### src/rtl/dispatch_pkg.sv
// Shared widths, the buffered instruction record and the wakeup match
// used by dispatch_router and fu_dispatch_buf.
package dispatch_pkg;

    localparam int INST_ID_BITS = 6;
    localparam int PRN_BITS     = 6;
    localparam int MAX_OPERANDS = 3;
    localparam int FUC_BITS     = 2;

    typedef struct packed {
        logic [INST_ID_BITS-1:0]                 inst_id;
        logic [31:0]                             raw_instr;
        logic [63:0]                             pc;
        logic [MAX_OPERANDS-1:0]                 src_valid;
        logic [MAX_OPERANDS-1:0]                 src_ready;
        logic [MAX_OPERANDS-1:0][PRN_BITS-1:0]   src_prn;
        logic [MAX_OPERANDS-1:0]                 dst_valid;
        logic [MAX_OPERANDS-1:0][PRN_BITS-1:0]   dst_prn;
    } dispatch_entry_t;

    // Apply one wakeup lane: every used source slot naming wk_prn
    // becomes ready; bits already set stay set.
    function automatic dispatch_entry_t wake_entry(
        input dispatch_entry_t     e,
        input logic                wk_vld,
        input logic [PRN_BITS-1:0] wk_prn
    );
        dispatch_entry_t r;
        r = e;
        for (int j = 0; j < MAX_OPERANDS; j++) begin
            if (wk_vld && e.src_valid[j] && (e.src_prn[j] == wk_prn)) begin
                r.src_ready[j] = 1'b1;
            end
        end
        return r;
    endfunction

endpackage

### src/rtl/fu_dispatch_buf.sv
// Single-FU FIFO with PRN wakeup snoop on every held and incoming entry.
// Ports: push_i/push_entry_i in, valid_o/head_o/occ_o out, pop on pop_ready_i.
module fu_dispatch_buf
    import dispatch_pkg::*;
#(
    parameter int DEPTH = 2,
    parameter int WK_N  = 12
) (
    input  logic                          clk,
    input  logic                          rst,
    input  logic                          flush_i,
    input  logic                          push_i,
    input  dispatch_entry_t               push_entry_i,
    input  logic                          pop_ready_i,
    input  logic [WK_N-1:0]               wk_vld_i,
    input  logic [WK_N-1:0][PRN_BITS-1:0] wk_prn_i,
    output logic                          valid_o,
    output logic                          full_o,
    output dispatch_entry_t               head_o,
    output logic [$clog2(DEPTH+1)-1:0]    occ_o
);

    localparam int OCC_W = $clog2(DEPTH + 1);
    localparam int PTR_W = (DEPTH > 1) ? $clog2(DEPTH) : 1;

    dispatch_entry_t  mem_q [DEPTH];
    dispatch_entry_t  mem_d [DEPTH];
    dispatch_entry_t  push_w;
    logic [PTR_W-1:0] rd_q, rd_d, wr_q, wr_d;
    logic [OCC_W-1:0] cnt_q, cnt_d;
    logic             pop;

    function automatic logic [PTR_W-1:0] bump(input logic [PTR_W-1:0] p);
        return (32'(p) == DEPTH - 1) ? '0 : p + 1'b1;
    endfunction

    assign valid_o = (cnt_q != '0);
    assign full_o  = (cnt_q == OCC_W'(DEPTH));
    assign occ_o   = cnt_q;
    // Empty slots are masked so idle payload outputs read as zero.
    assign head_o  = valid_o ? mem_q[rd_q] : '0;
    assign pop     = valid_o & pop_ready_i;

    always_comb begin
        push_w = push_entry_i;
        for (int k = 0; k < WK_N; k++) begin
            push_w = wake_entry(push_w, wk_vld_i[k], wk_prn_i[k]);
        end
        for (int i = 0; i < DEPTH; i++) begin
            mem_d[i] = mem_q[i];
            for (int k = 0; k < WK_N; k++) begin
                mem_d[i] = wake_entry(mem_d[i], wk_vld_i[k], wk_prn_i[k]);
            end
        end
        rd_d = rd_q;
        wr_d = wr_q;
        if (push_i) begin
            mem_d[wr_q] = push_w;
            wr_d        = bump(wr_q);
        end
        if (pop) begin
            rd_d = bump(rd_q);
        end
        cnt_d = cnt_q + OCC_W'(push_i) - OCC_W'(pop);
    end

    always_ff @(posedge clk) begin
        if (rst || flush_i) begin
            rd_q  <= '0;
            wr_q  <= '0;
            cnt_q <= '0;
        end else begin
            rd_q  <= rd_d;
            wr_q  <= wr_d;
            cnt_q <= cnt_d;
        end
    end

    // Storage needs no reset: occupancy alone decides what is live.
    always_ff @(posedge clk) begin
        for (int i = 0; i < DEPTH; i++) begin
            mem_q[i] <= mem_d[i];
        end
    end

endmodule

### src/rtl/dispatch_router.sv
// Steers one renamed instruction per cycle to a per-class round-robin FU buffer.
// Ports: in_* handshake + payload, set_prn* wakeups, fu_* per-FU head outputs.
module dispatch_router
    import dispatch_pkg::*;
#(
    parameter int FU_COUNT  = 4,
    parameter int BUF_DEPTH = 2
) (
    input  logic                        clk,
    input  logic                        rst,
    input  logic                        flush,
    input  logic [FUC_BITS-1:0]         fu_class_cfg        [FU_COUNT],
    input  logic                        in_valid,
    output logic                        in_ready,
    input  logic [FUC_BITS-1:0]         in_fu_class,
    input  logic [INST_ID_BITS-1:0]     in_inst_id,
    input  logic [31:0]                 in_raw_instr,
    input  logic [63:0]                 in_instr_pc,
    input  logic                        in_prn_input_valid  [MAX_OPERANDS],
    input  logic                        in_prn_input_ready  [MAX_OPERANDS],
    input  logic [PRN_BITS-1:0]         in_prn_input        [MAX_OPERANDS],
    input  logic                        in_prn_output_valid [MAX_OPERANDS],
    input  logic [PRN_BITS-1:0]         in_prn_output       [MAX_OPERANDS],
    input  logic                        set_prn_ready       [FU_COUNT][MAX_OPERANDS],
    input  logic [PRN_BITS-1:0]         set_prn             [FU_COUNT][MAX_OPERANDS],
    output logic                        fu_valid            [FU_COUNT],
    input  logic                        fu_ready            [FU_COUNT],
    output logic [INST_ID_BITS-1:0]     fu_inst_id          [FU_COUNT],
    output logic [31:0]                 fu_raw_instr        [FU_COUNT],
    output logic [63:0]                 fu_instr_pc         [FU_COUNT],
    output logic                        fu_prn_input_valid  [FU_COUNT][MAX_OPERANDS],
    output logic                        fu_prn_input_ready  [FU_COUNT][MAX_OPERANDS],
    output logic [PRN_BITS-1:0]         fu_prn_input        [FU_COUNT][MAX_OPERANDS],
    output logic                        fu_prn_output_valid [FU_COUNT][MAX_OPERANDS],
    output logic [PRN_BITS-1:0]         fu_prn_output       [FU_COUNT][MAX_OPERANDS],
    output logic [$clog2(BUF_DEPTH+1)-1:0] fu_occupancy     [FU_COUNT]
);

    localparam int NCLS = 1 << FUC_BITS;
    localparam int WK_N = FU_COUNT * MAX_OPERANDS;
    localparam int FI_W = (FU_COUNT > 1) ? $clog2(FU_COUNT) : 1;

    logic [FI_W-1:0]               rr_q [NCLS];
    logic [FI_W-1:0]               rr_d [NCLS];
    logic [FU_COUNT-1:0]           cand, full, push;
    logic [FI_W-1:0]               tgt;
    logic                          accept;
    logic [WK_N-1:0]               wk_vld;
    logic [WK_N-1:0][PRN_BITS-1:0] wk_prn;
    dispatch_entry_t               in_entry;
    dispatch_entry_t               head [FU_COUNT];

    always_comb begin
        for (int f = 0; f < FU_COUNT; f++) begin
            for (int k = 0; k < MAX_OPERANDS; k++) begin
                wk_vld[f*MAX_OPERANDS+k] = set_prn_ready[f][k];
                wk_prn[f*MAX_OPERANDS+k] = set_prn[f][k];
            end
        end
    end

    always_comb begin
        in_entry           = '0;
        in_entry.inst_id   = in_inst_id;
        in_entry.raw_instr = in_raw_instr;
        in_entry.pc        = in_instr_pc;
        for (int j = 0; j < MAX_OPERANDS; j++) begin
            in_entry.src_valid[j] = in_prn_input_valid[j];
            in_entry.src_ready[j] = in_prn_input_ready[j];
            in_entry.src_prn[j]   = in_prn_input[j];
            in_entry.dst_valid[j] = in_prn_output_valid[j];
            in_entry.dst_prn[j]   = in_prn_output[j];
        end
    end

    // Full FUs are excluded even when popping, keeping fu_ready off in_ready.
    always_comb begin
        for (int i = 0; i < FU_COUNT; i++) begin
            cand[i] = (fu_class_cfg[i] == in_fu_class) && !full[i];
        end
    end

    assign in_ready = (|cand) & ~flush & ~rst;
    assign accept   = in_valid & in_ready;

    // First candidate at or after the class pointer, wrapping.
    always_comb begin
        int   idx;
        logic found;
        idx   = 0;
        found = 1'b0;
        tgt   = '0;
        for (int k = 0; k < FU_COUNT; k++) begin
            idx = int'(rr_q[in_fu_class]) + k;
            if (idx >= FU_COUNT) idx = idx - FU_COUNT;
            if (!found && cand[idx]) begin
                tgt   = FI_W'(idx);
                found = 1'b1;
            end
        end
    end

    always_comb begin
        rr_d = rr_q;
        if (accept) begin
            rr_d[in_fu_class] = (32'(tgt) == FU_COUNT - 1) ? '0 : tgt + 1'b1;
        end
        for (int i = 0; i < FU_COUNT; i++) begin
            push[i] = accept && (32'(tgt) == i);
        end
    end

    // Flush keeps the pointers; only reset clears them.
    always_ff @(posedge clk) begin
        if (rst) begin
            for (int c = 0; c < NCLS; c++) rr_q[c] <= '0;
        end else begin
            for (int c = 0; c < NCLS; c++) rr_q[c] <= rr_d[c];
        end
    end

    for (genvar g = 0; g < FU_COUNT; g++) begin : g_fu
        fu_dispatch_buf #(
            .DEPTH (BUF_DEPTH),
            .WK_N  (WK_N)
        ) u_buf (
            .clk          (clk),
            .rst          (rst),
            .flush_i      (flush),
            .push_i       (push[g]),
            .push_entry_i (in_entry),
            .pop_ready_i  (fu_ready[g]),
            .wk_vld_i     (wk_vld),
            .wk_prn_i     (wk_prn),
            .valid_o      (fu_valid[g]),
            .full_o       (full[g]),
            .head_o       (head[g]),
            .occ_o        (fu_occupancy[g])
        );

        assign fu_inst_id[g]   = head[g].inst_id;
        assign fu_raw_instr[g] = head[g].raw_instr;
        assign fu_instr_pc[g]  = head[g].pc;

        for (genvar j = 0; j < MAX_OPERANDS; j++) begin : g_op
            assign fu_prn_input_valid[g][j]  = head[g].src_valid[j];
            assign fu_prn_input_ready[g][j]  = head[g].src_ready[j];
            assign fu_prn_input[g][j]        = head[g].src_prn[j];
            assign fu_prn_output_valid[g][j] = head[g].dst_valid[j];
            assign fu_prn_output[g][j]       = head[g].dst_prn[j];
        end
    end

endmodule

### config.mk
export PLATFORM = ihp-sg13g2
export DESIGN_NAME = dispatch_router
export DESIGN_NICKNAME = d
export VERILOG_FILES = /design/src/rtl/dispatch_pkg.sv /design/src/rtl/fu_dispatch_buf.sv /design/src/rtl/dispatch_router.sv
export SDC_FILE = /design/constraint.sdc
export NUM_CORES = 2
export LEC_CHECK = 0
export BUFFER_PORTS_ARGS = -buffer_cell sg13g2_buf_2
export CAP_MARGIN = 20
export CORE_MARGIN = 20
export CORE_UTILIZATION = 54
export DETAILED_ROUTE_END_ITERATION = 12
export PLACE_DENSITY = 0.74
export RECOVER_POWER = 100
export SYNTH_ARGS = -nofsm -noshare
export SYNTH_HDL_FRONTEND = slang
export SYNTH_HIERARCHICAL = 1
export SYNTH_SLANG_ARGS = --single-unit
### constraint.sdc
create_clock -name clk -period 2.1 [get_ports clk]
set_clock_uncertainty 0.15 [all_clocks]
set_input_delay 0.105 -clock clk [delete_from_list [all_inputs] [get_ports clk]]
set_output_delay 0.105 -clock clk [all_outputs]
set_load 0.005 [all_outputs]
==> out/metrics.yaml <==
cap_viol_max_count: 0
cts.sinks: 1204
synthTopCellsByArea: "dfrbpq_1 33%, xnor2_1 12%, mux2_1 12%"
initial_core_util: 0.545
via_count: 84300
wl_metal2_um: 225000
nets: 12900
fill_cells: 15300
stdcell_count: 12700
die_h_um: 612
cts_tree: "done"
p_leak_nw: 9270
n_antenna_cell: 0
grt_max_degree: 17
multi_input_area_mm2: 0.0911
cts_max_path_buffers: 4
worst_slew_pin_slew_ns: 0.499
drive_gt1_frac: 0.165
start_kind: "input port"
fin_crit_ns: 2.33
routed_via_density: 6.64
run_status: "finished with violations"
cp.required_ns: 2.27
core_mm2: 0.324
cp.arrival_ns: 2.50
hp-start: "g_fu[2].u_buf/mem_q[1][100]$_DFFE_PP_"
grt_remaining_overflow: 0
h-tree-depth: 5
rsz0062_at_grt: "yes"
max_freq_ghz: 0.430
timing.final.crit_share: 1.11
ys_seq_area_frac: 0.334
slowest_delay_ns: 0.42
r2r-start: "rr_q[1]$_SDFFE_PP0P_"
max_slew_margin: 0.801
grt_pass1_wl_um: 703000
regArea_mm2: 0.0590
synth.avg_cell_area_um2: 18.5
fin_util: 0.625
maxSlewViolCount: 0
syn_to_final_growth_pct: 14.6
clock_latency_ns: 0.44
rows: 150
clk_pin_slew_ns: 0.03
peakVddDrop_mv: 16.6
drtIter0Drc: 7653
synth_cells: 9555
drtPass1Iterations: 5
metal4_length_um: 60100
synth_top_area_share: 0.334
root_buffer: "buf_16"
portBuffers: 849
hold_class: "register to register"
track_usage: 0.164
wl_um: 510000
wl_per_cell_um: 40.2
cp_top_family: "buffers and inverters"
dpl.cell_count: 12100
cts_buffers: 200
synth.cell_area_mm2: 0.177
setup_viol: 772
hold_viol_final: 0
yosysUniqueCellTypes: 37
p_per_area_mw_per_mm2: 383
nWellTaps: 0
crit_fanout: 8
globalplace.congestion: 0.629
criticalPathCategory: "input port to register"
path_cells: "buf_2, dlygate4sd3_1, buf_8, xnor2_1, nand3_1, buf_2, nor3_2, buf_2, nor4_2, buf_1, nor3_2, nor2b_2, buf_16, buf_8, buf_8, buf_16, buf_16, buf_4, mux2_1"
antenna_found_initial: 1
stdcell_area_mm2: 0.203
worst_setup_path_end_kind: "register"
io_pins: 850
worstHoldEndpoint: "g_fu[2].u_buf/mem_q[1][100]$_DFFE_PP_"
dieWidth_um: 612
critPathSlowestCell: "dlygate4sd3_1"
fin_ws_ns: -0.228
dieArea_mm2: 0.375
violations: "fanout limit, setup timing"
hold_path_depth: 1
dp_hpwl_um: 382000
synth_top_area_cell: "dfrbpq_1"
grt_pass1_vias: 79900
dpl_cell_area_mm2: 0.183
crit_buf_inv: 12
wl_metal3_um: 218000
r2r_end: "g_fu[0].u_buf/mem_q[0][83]$_DFFE_PP_"
yosysWarnings: 7
drv_fanout: 1
r2r_slack_ns: -0.12
ys_ff_latch: 1204
ant_nets: 0
drc: 0
r2r.worst_path.cells: 16
totalPowerFinal_mw: 77.5
cells in the mapped netlist:
master    count
buf_16      208
buf_2       166
inv_1        16
dfrbpq_1   1204
mux2_1     1146
a21oi_2       5
nand2_1     782
buf_4       121
and3_1        6
nor4_1      382
buf_1       127
o21ai_1      14
nor3_2       21
a221oi_1      5
or4_2         2
xor2_1     1146
nor3_1       91
xnor2_1    1468
a22oi_1      26
nand2b_1    594
buf_8       575
or2_1         7
mux2_2        8
nand4_1     274
nor2_1       11
nor2b_1      24
mux4_1        2
or3_2         2
and4_2        9
or4_1         9
nand3_1     408
a21oi_1     606
nor4_2       60
and2_1        5
and3_2        1
tiehi         5
and4_1       19
worst max-delay path by stage:
stage | depth (start not counted) | slack [ns] | endpoint | start
after floorplan | 12 | 0.18 | g_fu[3].u_buf/mem_q[1][27]$_DFFE_PP_ | in_fu_class[0]
after global placement | 13 | -0.29 | g_fu[0].u_buf/mem_q[0][13]$_DFFE_PP_ | in_fu_class[0]
after detailed placement | 14 | -0.66 | g_fu[0].u_buf/mem_q[0][5]$_DFFE_PP_ | in_fu_class[0]
after CTS | 12 | -0.009 | g_fu[1].u_buf/mem_q[0][40]$_DFF_P_ | rr_q[1]$_SDFFE_PP0P_
after global routing | 17 | -0.26 | g_fu[0].u_buf/mem_q[0][97]$_DFFE_PP_ | g_fu[0].u_buf/occ_o[1]$_SDFF_PP0_
final | 19 | -0.23 | g_fu[0].u_buf/mem_q[0][83]$_DFFE_PP_ | in_fu_class[0]
cells by family after synthesis:
family,share of synthesized area
AO/OA/AOI/OAI,0.0342
XOR/XNOR,0.215
buffers and inverters,0.154
flip-flops,0.334
multiplexers,0.119
other,0.000205
AND/OR/NAND/NOR,0.144
cell usage in the layout (no fill, tap or decap), drive strengths merged, types with 11 or more instances in the layout:
cell and count:
nor3 112, nor2 11, nand3 408, xnor2 1468, nor2b 24, nand2 782, or4 11, tiehi 1204
nand4 274, inv 19, xor2 1146, o21ai 14, dfrbpq 1204, nand2b 594, a22oi 26, buf 2859
mux2 1154, nor4 442, a21oi 611, dlygate4sd3 282, and4 28
registers in the layout, summed over array words and instances, names as in the netlist, named ones only:
signal            flops
g_fu.u_buf/mem_q   1176
g_fu.u_buf/occ_o      8
rr_q                  8
g_fu.u_buf/rd_q       4
g_fu.u_buf/wr_q       4
where the power goes:
part / internal [mW] / switching, mW
Clock: 14.5 / 7.43
Sequential: 37.3 / 2.68
Combinational: 7.66 / 7.92
Total: 59.5 / 18.0
final cells by class:
type	count	area share
Tie cell	1204	0.0431
Multi-Input combinational cell	7133	0.450
Clock inverter	3	0.0000896
Clock buffer	209	0.0468
Sequential cell	1204	0.291
Timing Repair Buffer	2932	0.169
Inverter	16	0.000448
metrics by stage:
step                TNS, ns  worst slack [ns]  hold slack [ns]
finish               -53.35            -0.228            0.164
global route        -103.58            -0.259         -0.00408
CTS                 -0.0118          -0.00945         0.000122
detailed placement  -129.36            -0.662            0.119
global placement    -100.34            -0.285            0.111
floorplan                 0             0.175           0.0841
repair_timing:
action                                  in CTS  in global routing
endpoints found under the setup margin     951               1107
hold buffers                               243                 40
setup buffers                               18                 95
endpoints found under the hold margin     1110                152
resized for setup                           80                365
pin swaps                                    6                 26
routing by layer:
metal / up-vias / share of wire / GRT usage
Metal5: - / 0.013 / 0.00359
Metal4: 573 / 0.12 / 0.0270
Metal3: 6276 / 0.43 / 0.263
Metal2: 39500 / 0.44 / 0.375
Metal1: 38000 / - / -
(Power assumes the default switching activity.)
